$ cat config.mk
export PLATFORM = ihp-sg13g2
export DESIGN_NAME = bus_arbiter_flat
export DESIGN_NICKNAME = d
export VERILOG_FILES = /design/src/rtl/bus_arbiter_if.sv /design/src/rtl/bus_arbiter.sv /design/src/flat_wrapper.sv
export SDC_FILE = /design/constraint.sdc
export NUM_CORES = 1
export LEC_CHECK = 0
export ABC_AREA = 1
export BUFFER_PORTS_ARGS = -buffer_cell sg13g2_buf_2
export CELL_PAD_IN_SITES_DETAIL_PLACEMENT = 0
export CELL_PAD_IN_SITES_GLOBAL_PLACEMENT = 1
export CORE_ASPECT_RATIO = 0.9
export CORE_MARGIN = 17
export CORE_UTILIZATION = 35
export CTS_CLUSTER_DIAMETER = 60
export DETAILED_ROUTE_END_ITERATION = 10
export HOLD_SLACK_MARGIN = 0.02
export PLACE_DENSITY = 0.75
export SYNTH_ARGS = -nofsm -noshare
export SYNTH_HDL_FRONTEND = slang
export SYNTH_SLANG_ARGS = --single-unit
$ cat constraint.sdc
create_clock -name clk -period 2.72 [get_ports clk]
set_input_delay 0.272 -clock clk [delete_from_list [all_inputs] [get_ports clk]]
set_output_delay 0.272 -clock clk [all_outputs]
set_load 0.02 [all_outputs]
$ cat src/rtl/bus_arbiter_if.sv
// bus_arbiter_if: request/grant bundle between the shared-bus devices and the arbiter.
interface bus_arbiter_if #(parameter int DEVICE_COUNT = 4);
    logic [DEVICE_COUNT-1:0] req;
    logic                    contention_in;
    logic                    err_clear;
    logic [DEVICE_COUNT-1:0] device_asserts_bar;
    logic [DEVICE_COUNT-1:0] grant;
    logic [3:0]              owner;
    logic                    busy;
    logic                    contention_error;
    modport master (
        input  req, contention_in, err_clear,
        output device_asserts_bar, grant, owner, busy, contention_error
    );
    modport slave (
        output req, contention_in, err_clear,
        input  device_asserts_bar, grant, owner, busy, contention_error
    );
endinterface

$ cat src/rtl/bus_arbiter.sv
// bus_arbiter: round-robin owner selection for a shared bus, with dead turnaround cycles
// between owners, optional hold-time preemption and a sticky contention flag.
module bus_arbiter #(
    parameter int DEVICE_COUNT = 4,
    parameter int TURNAROUND   = 1,
    parameter int MAX_HOLD     = 0
) (
    input logic           clk,
    input logic           rst,
    bus_arbiter_if.master bus
);
    localparam int N  = DEVICE_COUNT;
    localparam int HW = $clog2(MAX_HOLD + 2);
    typedef enum logic [1:0] {IDLE, GRANT, GAP} state_t;
    state_t        r_state;
    logic [N-1:0]  r_grant;
    logic [3:0]    r_owner;
    logic [3:0]    r_ptr;
    logic          r_busy;
    logic          r_err;
    logic [2:0]    r_gap;
    logic [HW-1:0] r_hold;
    logic [N-1:0]  w_rot;
    logic [3:0]    w_off;
    logic [3:0]    w_sel;
    logic [4:0]    w_sum;
    logic          w_any;
    logic          w_arb;
    logic          w_release;

    // Rotate so bit 0 is the pointer position; the lowest set bit is the winner's offset.
    always_comb begin
        w_rot = N'({bus.req, bus.req} >> r_ptr);
        w_off = '0;
        for (int i = N - 1; i >= 0; i--)
            if (w_rot[i]) w_off = 4'(i);
        w_sum = {1'b0, r_ptr} + {1'b0, w_off};
        w_sel = (w_sum >= 5'(N)) ? 4'(w_sum - 5'(N)) : w_sum[3:0];
    end

    assign w_any     = |bus.req;
    assign w_arb     = (r_state == IDLE) || (r_state == GAP && r_gap == 3'(TURNAROUND - 1));
    assign w_release = !(|(bus.req & r_grant)) ||
                       (MAX_HOLD > 0 && r_hold == HW'(MAX_HOLD - 1) && |(bus.req & ~r_grant));

    always_ff @(posedge clk or posedge rst) begin
        if (rst) begin
            r_state <= IDLE;
            r_grant <= '0;
            r_owner <= '0;
            r_ptr   <= '0;
            r_busy  <= 1'b0;
            r_gap   <= '0;
            r_hold  <= '0;
        end else if (w_arb) begin
            r_state <= w_any ? GRANT : IDLE;
            r_busy  <= w_any;
            r_grant <= w_any ? N'(1) << w_sel : '0;
            r_owner <= w_any ? w_sel : 4'd0;
            r_ptr   <= !w_any ? r_ptr : (w_sel == 4'(N - 1)) ? 4'd0 : w_sel + 4'd1;
            r_hold  <= '0;
        end else if (r_state == GAP) begin
            r_gap <= r_gap + 3'd1;
        end else begin
            r_hold <= (r_hold == HW'(MAX_HOLD)) ? r_hold : r_hold + HW'(1);
            if (w_release) begin
                r_state <= GAP;
                r_gap   <= '0;
                r_grant <= '0;
                r_owner <= '0;
            end
        end
    end

    // Set has priority over clear so a contention in the clearing cycle is not lost.
    always_ff @(posedge clk or posedge rst) begin
        if (rst) r_err <= 1'b0;
        else     r_err <= bus.contention_in ? 1'b1 : bus.err_clear ? 1'b0 : r_err;
    end

    assign bus.grant              = r_grant;
    assign bus.device_asserts_bar = ~r_grant;
    assign bus.owner              = r_owner;
    assign bus.busy               = r_busy;
    assign bus.contention_error   = r_err;
endmodule

$ cat src/flat_wrapper.sv
// flat-port wrapper written by rule: the top's interface ports become plain ports
module bus_arbiter_flat 
#(
    parameter int DEVICE_COUNT = 4,
    parameter int TURNAROUND   = 1,
    parameter int MAX_HOLD     = 0
)
  (clk, rst, bus_req, bus_contention_in, bus_err_clear, bus_device_asserts_bar, bus_grant, bus_owner, bus_busy, bus_contention_error);
  bus_arbiter_if #(.DEVICE_COUNT(DEVICE_COUNT)) bus_i ();
  input logic clk;
  input logic rst;
  input wire logic [$bits(bus_i.req)-1:0] bus_req;
  input wire logic [$bits(bus_i.contention_in)-1:0] bus_contention_in;
  input wire logic [$bits(bus_i.err_clear)-1:0] bus_err_clear;
  output wire logic [$bits(bus_i.device_asserts_bar)-1:0] bus_device_asserts_bar;
  output wire logic [$bits(bus_i.grant)-1:0] bus_grant;
  output wire logic [$bits(bus_i.owner)-1:0] bus_owner;
  output wire logic [$bits(bus_i.busy)-1:0] bus_busy;
  output wire logic [$bits(bus_i.contention_error)-1:0] bus_contention_error;
  assign bus_i.req = bus_req;
  assign bus_i.contention_in = bus_contention_in;
  assign bus_i.err_clear = bus_err_clear;
  assign bus_device_asserts_bar = bus_i.device_asserts_bar;
  assign bus_grant = bus_i.grant;
  assign bus_owner = bus_i.owner;
  assign bus_busy = bus_i.busy;
  assign bus_contention_error = bus_i.contention_error;
  bus_arbiter #(.DEVICE_COUNT(DEVICE_COUNT), .TURNAROUND(TURNAROUND), .MAX_HOLD(MAX_HOLD)) u_core (.clk(clk), .rst(rst), .bus(bus_i));
endmodule
==> results of run 1 <==
[worst register-to-register path, stage by stage, from the launching register on]
cell and delay (ps):
dfrbpq_1 280, inv_4 70, nand2_2 40, nand3_1 90, nand2_1 70, nand2_1 50, nor2_1 90, nand2_1 60
nand2_1 50, nand2_2 80, xnor2_1 140, inv_2 50, nand3_1 80, o21ai_1 50
[per-layer routing]
| metal | global-route usage | share of wire |
|---|---|---|
| Metal3 | 0.0743 | 0.48 |
| Metal2 | 0.106 | 0.50 |
| Metal5 | 0 | 0 |
| Metal4 | 0 | 0.015 |
[stage by stage]
step                       util  cell area, µm²  worst slack [ps]
after floorplan               -            1950              1560
after global placement    0.406            2160              1380
after detailed placement  0.406            2160              1350
after CTS                 0.420            2240              1380
after global routing      0.420            2240              1180
final                     0.420            2240              1390
[cell usage after synthesis]
master	n
a221oi_1	1
nor2_2	3
nand2_1	29
nor2_1	6
dfrbpq_1	19
or4_1	1
a21o_1	5
xnor2_1	1
nand2b_1	2
and2_1	1
a22oi_1	1
inv_4	1
inv_2	3
nand2_2	10
inv_1	20
nor3_1	3
inv_8	1
a21oi_1	7
a21oi_2	1
o21ai_1	7
nand3_1	17
[worst paths after layout]
kind	slack, ps	cells past startpoint	endpoint	from
setup / recovery	1390	13	u_core.bus.grant[0]$_DFFE_PP0P_	u_core.r_ptr[0]$_DFFE_PP0P_
hold / removal	240	2	u_core.bus.contention_error$_DFFE_PP0P_	bus_contention_in
setup reg to reg	1390	13	u_core.bus.grant[0]$_DFFE_PP0P_	u_core.r_ptr[0]$_DFFE_PP0P_
hold reg to reg	310	2	u_core.bus.owner[1]$_DFFE_PP0P_	u_core.bus.owner[1]$_DFFE_PP0P_
max in group asynchronous	1790	4	u_core.bus.grant[1]$_DFFE_PP0P_	rst
min in group asynchronous	470	2	u_core.r_state[0]$_DFFE_PP0P_	rst
[power breakdown]
| group | switching, W | internal [W] |
|---|---|---|
| sequential | 0.0000427 | 0.000486 |
| clock | 0.0000641 | 0.0000686 |
| combinational | 0.000313 | 0.000166 |
| total | 0.000420 | 0.000721 |
[logic make-up after synthesis]
| family | count (synthesis) | share of synthesized area |
|---|---|---|
| DFF | 19 | 0.476 |
| xor gates and xnor gates | 1 | 0.00743 |
| buffers and inverters | 25 | 0.0817 |
| and+or+nand+nor | 72 | 0.317 |
| AOI/OAI and AO/OA | 22 | 0.118 |
[registers in the layout, indices dropped and copies added (netlist names)]
signal	flops
u_core.r_ptr	4
u_core.bus.busy	1
u_core.bus.owner	4
u_core.r_state	2
u_core.r_gap	3
u_core.bus.contention_error	1
u_core.bus.grant	4
[final cells by class]
class | instances | share of cell area
Clock buffer | 5 | 0.0324
Clock inverter | 1 | 0.00243
Inverter | 25 | 0.0714
Multi-Input combinational cell | 95 | 0.386
Sequential cell | 19 | 0.416
Timing Repair Buffer | 23 | 0.0916
==> results.py, run 1 <==
metrics = {
    "run": {
        "maxCapViolations": 0,
    },
    "detailed_routing": {
        "wl_metal2_mm": 1.75,
        "routed-via-count": 963,
        "wl_metal4_um": 52,
        "drt-vias-per-instance": 5.73,
        "drt_pass1_iterations": 4,
        "wirelength_mm": 3.47,
        "wl_per_cell_um": 20.6,
        "drc": 0,
        "drtIter0Drc": 52,
        "ant_nets": 0,
        "metal3_length_mm": 1.66,
    },
    "timing": {
        "drv_fanout": 0,
        "drv_slew": 0,
        "skew_ps": 4.16,
        "tns_ps": 0,
        "setup_viol": 0,
        "finalHoldViolations": 0,
        "max_freq_mhz": 752,
        "finalCritPeriodShare": 0.489,
        "rsz0062_at_grt": "no",
        "slew_headroom": 0.910,
        "worst_pin_slew_ps": 227,
        "holdWs_ps": 242,
        "fin_crit_ps": 1330,
    },
    "synth": {
        "yosys_register_bits": 19,
        "synthDistinctLibCells": 21,
        "seq_area_frac_synth": 0.476,
        "synth_cells": 139,
        "yosys.area.top_type_share": 0.476,
        "synth_top_area_cell": "dfrbpq_1",
        "syn_area_per_cell_um2": 14.1,
        "netlist_top_cells_area": "dfrbpq_1, nand2_1, nand3_1, inv_1, nand2_2",
        "netlist_area_um2": 1950,
        "yosysWarningCount": 1,
        "syn_nets": 147,
    },
    "critical_path": {
        "startpoint_type": "register",
        "worstPathRequired_ps": 2780,
        "path_class": "reg -> reg",
        "cpMostUsedCell": "nand2_1",
        "cpLargestDelayFamily": "simple AND/OR/NAND/NOR gates",
        "cp.arrival_ps": 1390,
        "critPathMaxFanout": 7,
        "critPathBufInv": 2,
        "path_cells": "inv_4, nand2_2, nand3_1, nand2_1, nand2_1, nor2_1, nand2_1, nand2_1, nand2_2, xnor2_1, inv_2, nand3_1, o21ai_1",
        "slowest_delay_ps": 280,
        "critPathCaptureType": "register",
        "slowest_stage": "dfrbpq_1",
    },
    "floorplan": {
        "dieArea_um2": 11800,
        "core_area_um2": 5320,
        "placement_rows": 18,
        "taps": 0,
        "dieHeight_um": 105,
        "fp.dieW_um": 113,
        "io_pins": 22,
        "initial_utilization": 0.367,
    },
    "layout": {
        "n_fill_cell": 343,
        "antenna_cells": 0,
        "multi_input_area_um2": 864,
        "drive_above_1_share": 0.268,
        "layout.area.seq_um2": 931,
        "final_common_cell": "nand2_1",
        "layout.cells.non_filler": 168,
        "syn_to_final_growth_pct": 14.5,
        "final_nets": 177,
        "layout_common_cells": "nand2_1, inv_1, buf_2, dfrbpq_1, nand3_1",
    },
    "cts": {
        "cts_tree": "done",
        "cts.clk_slew.worst_paths_ps": 40,
        "htree_levels": 2,
        "clockBufferDepth": 2,
        "cts.sinks": 19,
        "cts_buffers": 5,
        "cts_resized": 0,
        "cts_root_buffer": "buf_4",
        "cts_setup_buffers": 0,
        "hold_buffers": 0,
        "clk_latency_ps": 190,
    },
    "status": {
        "status": "complete, no violations",
    },
    "grt": {
        "grt_max_degree": 9,
        "grt_usage": 0.0441,
        "grt_first_pass_wirelength_mm": 5.75,
        "overflow": 0,
        "first_global_vias": 979,
        "antenna_found_initial": 0,
    },
    "place": {
        "gp_congestion": 0.472,
        "dp_hpwl_mm": 2.83,
        "port_buffers": 21,
        "dp.cells": 162,
    },
    "power_and_ir_drop": {
        "p_total_w": 0.00114,
        "irDropWorstVdd_mv": 2.31,
        "total_leakage_power_nw": 202,
        "power.density_nw_per_um2": 510,
    },
    "hold_path": {
        "hold_class": "in -> reg",
    },
}
Power figures use the tool's default switching activity.
==> run 2: changes to the inputs <==
- PLACE_DENSITY: 0.75 -> 0.78
- clock period: 2.72 -> 1.1 ns (I/O delays scaled with it)
==> run 2 against run 1 <==
Effect of this change: the flow now finishes with violations (setup timing); critical path depth increased by 1; largest power group is now combinational logic; highest routed layer unchanged; utilization rose by 6.6 points; fmax is 3.5% higher; register-to-register slack worse by 1600 ps; via count increased by 15%; critical endpoint is now u_core.bus.grant[2]$_DFFE_PP0P_.
==> results.py, run 2 (synthesized netlist as in run 1, its figures left out) <==
metrics = {
    "timing": {
        "slew_headroom": 0.921,
        "drv_slew": 0,
        "setup_viol": 10,
        "finalHoldViolations": 0,
        "rsz0062_at_grt": "yes",
        "fin_crit_ps": 1280,
        "fin_ws_ps": -184,
        "skew_ps": 4.42,
        "worst_pin_slew_ps": 197,
        "drv_fanout": 0,
        "tns_ps": -1440,
        "finalCritPeriodShare": 1.17,
        "max_freq_mhz": 779,
    },
    "cts": {
        "cts_tree": "done",
        "htree_levels": 2,
        "cts.sinks": 19,
        "cts.clk_slew.worst_paths_ps": 40,
        "cts_root_buffer": "buf_4",
        "clk_latency_ps": 190,
        "clockBufferDepth": 2,
        "cts_buffers": 5,
    },
    "run": {
        "maxCapViolations": 0,
    },
    "detailed_routing": {
        "wirelength_mm": 4.12,
        "ant_nets": 0,
        "drt_pass1_iterations": 4,
        "wl_metal4_um": 72,
        "top_layer_used": "Metal4",
        "wl_metal2_mm": 2.27,
        "routed-via-count": 1103,
        "drt-vias-per-instance": 5.38,
        "wl_per_cell_um": 20.1,
        "drtIter0Drc": 92,
        "metal3_length_mm": 1.77,
        "drc": 0,
    },
    "critical_path": {
        "worstPathRequired_ps": 1160,
        "worstSetupEndpoint": "u_core.bus.grant[2]$_DFFE_PP0P_",
        "startpoint_type": "register",
        "critPathMaxFanout": 6,
        "critPathLaunch": "u_core.r_ptr[0]$_DFFE_PP0P_",
        "worst-r2r-cell-count": 14,
        "reg2reg_slack_ps": -180,
        "r2r_start": "u_core.r_ptr[0]$_DFFE_PP0P_",
        "critPathCaptureType": "register",
        "cp.arrival_ps": 1340,
        "path_class": "reg -> reg",
        "r2r_end": "u_core.bus.grant[2]$_DFFE_PP0P_",
    },
    "grt": {
        "overflow": 0,
        "first_global_vias": 1128,
        "grt_max_degree": 9,
        "grt_usage": 0.0495,
        "grt_first_pass_wirelength_mm": 6.52,
        "antenna_found_initial": 0,
    },
    "floorplan": {
        "dieArea_um2": 11800,
        "dieHeight_um": 105,
        "core_area_um2": 5320,
        "taps": 0,
        "io_pins": 22,
        "placement_rows": 18,
        "fp.dieW_um": 113,
        "initial_utilization": 0.367,
    },
    "power_and_ir_drop": {
        "power.density_nw_per_um2": 1290,
        "total_leakage_power_nw": 181,
        "p_total_w": 0.00335,
        "irDropWorstVdd_mv": 9.00,
    },
    "place": {
        "place_area_um2": 2380,
        "port_buffers": 21,
        "gp_congestion": 0.484,
        "dp_hpwl_mm": 3.21,
    },
    "layout": {
        "layout_common_cells": "buf_1, buf_2, nand2_2, inv_1, nand2_1",
        "final_util": 0.487,
        "final_nets": 212,
        "n_fill_cell": 337,
        "final_area_um2": 2590,
        "final_common_cell": "buf_1",
        "syn_to_final_growth_pct": 32.6,
        "antenna_cells": 0,
        "drive_above_1_share": 0.356,
    },
    "hold_path": {
        "hold_class": "in -> reg",
    },
    "status": {
        "violations": "setup timing",
        "status": "finished with violations",
    },
}
run 2: cell types whose count changed in the layout (fill, tap and decap cells not counted), sizes merged:
cell,change
buf,+37
run 2: power by group:
group / internal (W) / total, W / switching [W]
clock network: 0.000190 / 0.000349 / 0.000159
registers: 0.00121 / 0.00131 / 0.000100
logic: 0.000681 / 0.00169 / 0.00101
run 2: area by class of cell:
cell class / instances / area [µm²] / share of cell area
clock buffers: 7 / 87.1 / 0.0336
clock inverters: 1 / 5.44 / 0.00210
inverters: 25 / 167 / 0.0644
multi-input cells: 95 / 922 / 0.356
flip-flops and latches: 19 / 936 / 0.361
repair buffers: 58 / 474 / 0.183
run 2: through the flow:
stage               setup slack (ps)  hold WS [ps]  std cells
floorplan                      -6.69           207        139
global placement                -112           272        191
detailed placement              -173           278        191
CTS                             -167          79.3        203
global route                    -336          73.3        205
finish                          -184          80.1        205
run 2: what timing repair did:
item	in CTS	in global routing
pin swaps	12	13
gates cloned	0	0
setup endpoints to repair	10	13
resized for setup	14	12
hold buffers	0	0
setup buffers	5	2
run 2: how the worst min path moves through the flow:
stage	startpoint	endpoint	slack (ps)	cells past startpoint
final	bus_contention_in	u_core.bus.contention_error$_DFFE_PP0P_	80	2
after global placement	bus_contention_in	u_core.bus.contention_error$_DFFE_PP0P_	270	2
after detailed placement	bus_contention_in	u_core.bus.contention_error$_DFFE_PP0P_	280	2
after global routing	bus_contention_in	u_core.bus.contention_error$_DFFE_PP0P_	70	2
after CTS	bus_contention_in	u_core.bus.contention_error$_DFFE_PP0P_	80	2
after floorplan	bus_contention_in	u_core.bus.contention_error$_DFFE_PP0P_	210	1
run 2: critical path: stages (launching register included):
cell	delay (ps)
dfrbpq_2	230
inv_4	50
nand2_2	40
nand2_2	50
nand2_2	40
nand2_2	70
nor2_2	70
nand2_2	50
nand2_2	40
nand3_1	120
buf_2	120
nand2_2	50
buf_1	70
nand3_1	90
o21ai_1	60
run 2: routing by layer:
metal   vias up  GRT usage
Metal3       16     0.0805
Metal4        0          0
Metal2      490      0.122
Metal1      597          -
Metal5        -          0
==> run 3: changes to the inputs <==
- GPL_TIMING_DRIVEN: unset -> 0
==> run 3 against run 2 <==
Effect of this change: the run still ends with setup timing unresolved; sequential power about the same; register-to-register slack improved by 30 ps; final area fell by 2.5%; utilization fell by 1.2 points; clock power about the same; wire length decreased by 4.3%; critical path depth shrank 2; sequential share of layout area rose by 1.2 points; first-iteration DRC count is 32% lower; fmax increased by 2.7%; highest routed layer is now Metal5.
==> results.py, run 3 (synthesized netlist as in run 1, its figures left out) <==
metrics = {
    "layout": {
        "final_common_cell": "buf_1",
        "final_area_um2": 2530,
        "final_nets": 206,
        "layout_common_cells": "buf_1, nand2_1, buf_2, nand3_1, inv_1",
        "syn_to_final_growth_pct": 29.2,
        "antenna_cells": 0,
        "drive_above_1_share": 0.333,
    },
    "power_and_ir_drop": {
        "power.density_nw_per_um2": 1280,
        "irDropWorstVdd_mv": 8.28,
        "total_leakage_power_nw": 184,
        "p_total_w": 0.00323,
    },
    "floorplan": {
        "taps": 0,
        "placement_rows": 18,
        "core_area_um2": 5320,
        "initial_utilization": 0.367,
        "dieHeight_um": 105,
        "io_pins": 22,
        "dieArea_um2": 11800,
        "fp.dieW_um": 113,
    },
    "critical_path": {
        "critPathCaptureType": "register",
        "path_class": "reg -> reg",
        "startpoint_type": "register",
        "path_cells": "inv_4, nand2_2, nand2_1, nand2_1, nand2_2, nor2_2, nand2_2, nand2_2, nand3_1, xnor2_1, nand3_1, o21ai_1",
        "cpMostUsedCell": "nand2_2",
        "cp.arrival_ps": 1310,
        "slowest_delay_ps": 230,
        "reg2reg_slack_ps": -150,
        "critPathMaxFanout": 6,
        "cpLargestDelayFamily": "simple AND/OR/NAND/NOR gates",
        "critPathBufInv": 1,
        "slowest_stage": "dfrbpq_2",
        "worstPathRequired_ps": 1160,
    },
    "hold_path": {
        "hold_class": "in -> reg",
    },
    "timing": {
        "finalCritPeriodShare": 1.14,
        "rsz0062_at_grt": "yes",
        "max_freq_mhz": 800,
        "worst_pin_slew_ps": 248,
        "slew_headroom": 0.901,
        "fin_ws_ps": -151,
        "drv_fanout": 0,
        "fin_crit_ps": 1250,
        "setup_viol": 10,
        "skew_ps": 4.41,
        "drv_slew": 0,
        "finalHoldViolations": 0,
    },
    "cts": {
        "cts_tree": "done",
        "clk_latency_ps": 190,
        "cts_buffers": 5,
        "htree_levels": 2,
        "cts.clk_slew.worst_paths_ps": 40,
        "cts_root_buffer": "buf_4",
        "clockBufferDepth": 2,
        "cts.sinks": 19,
    },
    "grt": {
        "first_global_vias": 1082,
        "grt_usage": 0.0473,
        "grt_max_degree": 9,
        "antenna_found_initial": 0,
        "overflow": 0,
        "grt_first_pass_wirelength_mm": 6.26,
    },
    "status": {
        "violations": "setup timing",
        "status": "finished with violations",
    },
    "detailed_routing": {
        "drt-vias-per-instance": 5.44,
        "ant_nets": 0,
        "drc": 0,
        "drtIter0Drc": 63,
        "top_layer_used": "Metal5",
        "wl_metal4_um": 57,
        "metal3_length_mm": 1.76,
        "wl_per_cell_um": 19.9,
        "wl_metal2_mm": 2.11,
        "wirelength_mm": 3.95,
        "routed-via-count": 1077,
        "drt_pass1_iterations": 4,
    },
    "place": {
        "port_buffers": 21,
        "gp_congestion": 0.485,
        "place_area_um2": 2170,
        "dp_hpwl_mm": 2.81,
        "pre_cts_slack_ps": -160,
    },
    "run": {
        "maxCapViolations": 0,
    },
}
[run 3: cell types whose count changed in the layout (fill, tap and decap cells not counted), sizes merged]
cell  delta
buf      -7
[run 3: layout make-up]
class / instances / area, µm²
Multi-Input combinational cell: 95 / 896
Fill cell: 339 / 2800
Inverter: 25 / 169
Timing Repair Buffer: 52 / 434
Clock buffer: 6 / 79.8
Sequential cell: 19 / 942
Clock inverter: 1 / 5.44
[run 3: power by group]
part | total [W] | internal (W) | switching, W
combinational | 0.00157 | 0.000642 | 0.000929
clock | 0.000348 | 0.000180 | 0.000167
sequential | 0.00131 | 0.00121 | 0.000102
total | 0.00323 | 0.00203 | 0.00120
[run 3: routing by layer]
layer,up-vias,global-route usage
Metal2,481,0.112
Metal4,2,0
Metal5,-,0
Metal1,578,-
Metal3,16,0.0809
[run 3: repair_timing]
action	in CTS	in global routing
setup buffers	11	17
hold buffers	0	0
setup endpoints to repair	9	14
pin swaps	7	11
gates resized for setup	4	15
[run 3: worst paths after layout]
kind                            cells past startpoint                             from                                       to
worst min-delay path                                2                bus_contention_in  u_core.bus.contention_error$_DFFE_PP0P_
worst max register to register                     12      u_core.r_ptr[0]$_DFFE_PP0P_          u_core.bus.grant[2]$_DFFE_PP0P_
min in group asynchronous                           3                              rst            u_core.r_state[0]$_DFFE_PP0P_
worst max-delay path                               12      u_core.r_ptr[0]$_DFFE_PP0P_          u_core.bus.grant[2]$_DFFE_PP0P_
worst min register to register                      2  u_core.bus.owner[1]$_DFFE_PP0P_          u_core.bus.owner[1]$_DFFE_PP0P_
max in group asynchronous                           4                              rst          u_core.bus.grant[1]$_DFFE_PP0P_
[run 3: stage by stage]
step / util / std cells / hold WS [ps] / TNS (ps)
floorplan: - / 139 / 207 / -6.69
global placement: 0.404 / 160 / 273 / -915
detailed placement: 0.408 / 163 / 279 / -865
CTS: 0.441 / 181 / 77.4 / -813
global route: 0.474 / 198 / 72.3 / -2590
finish: 0.474 / 198 / 83.7 / -1190
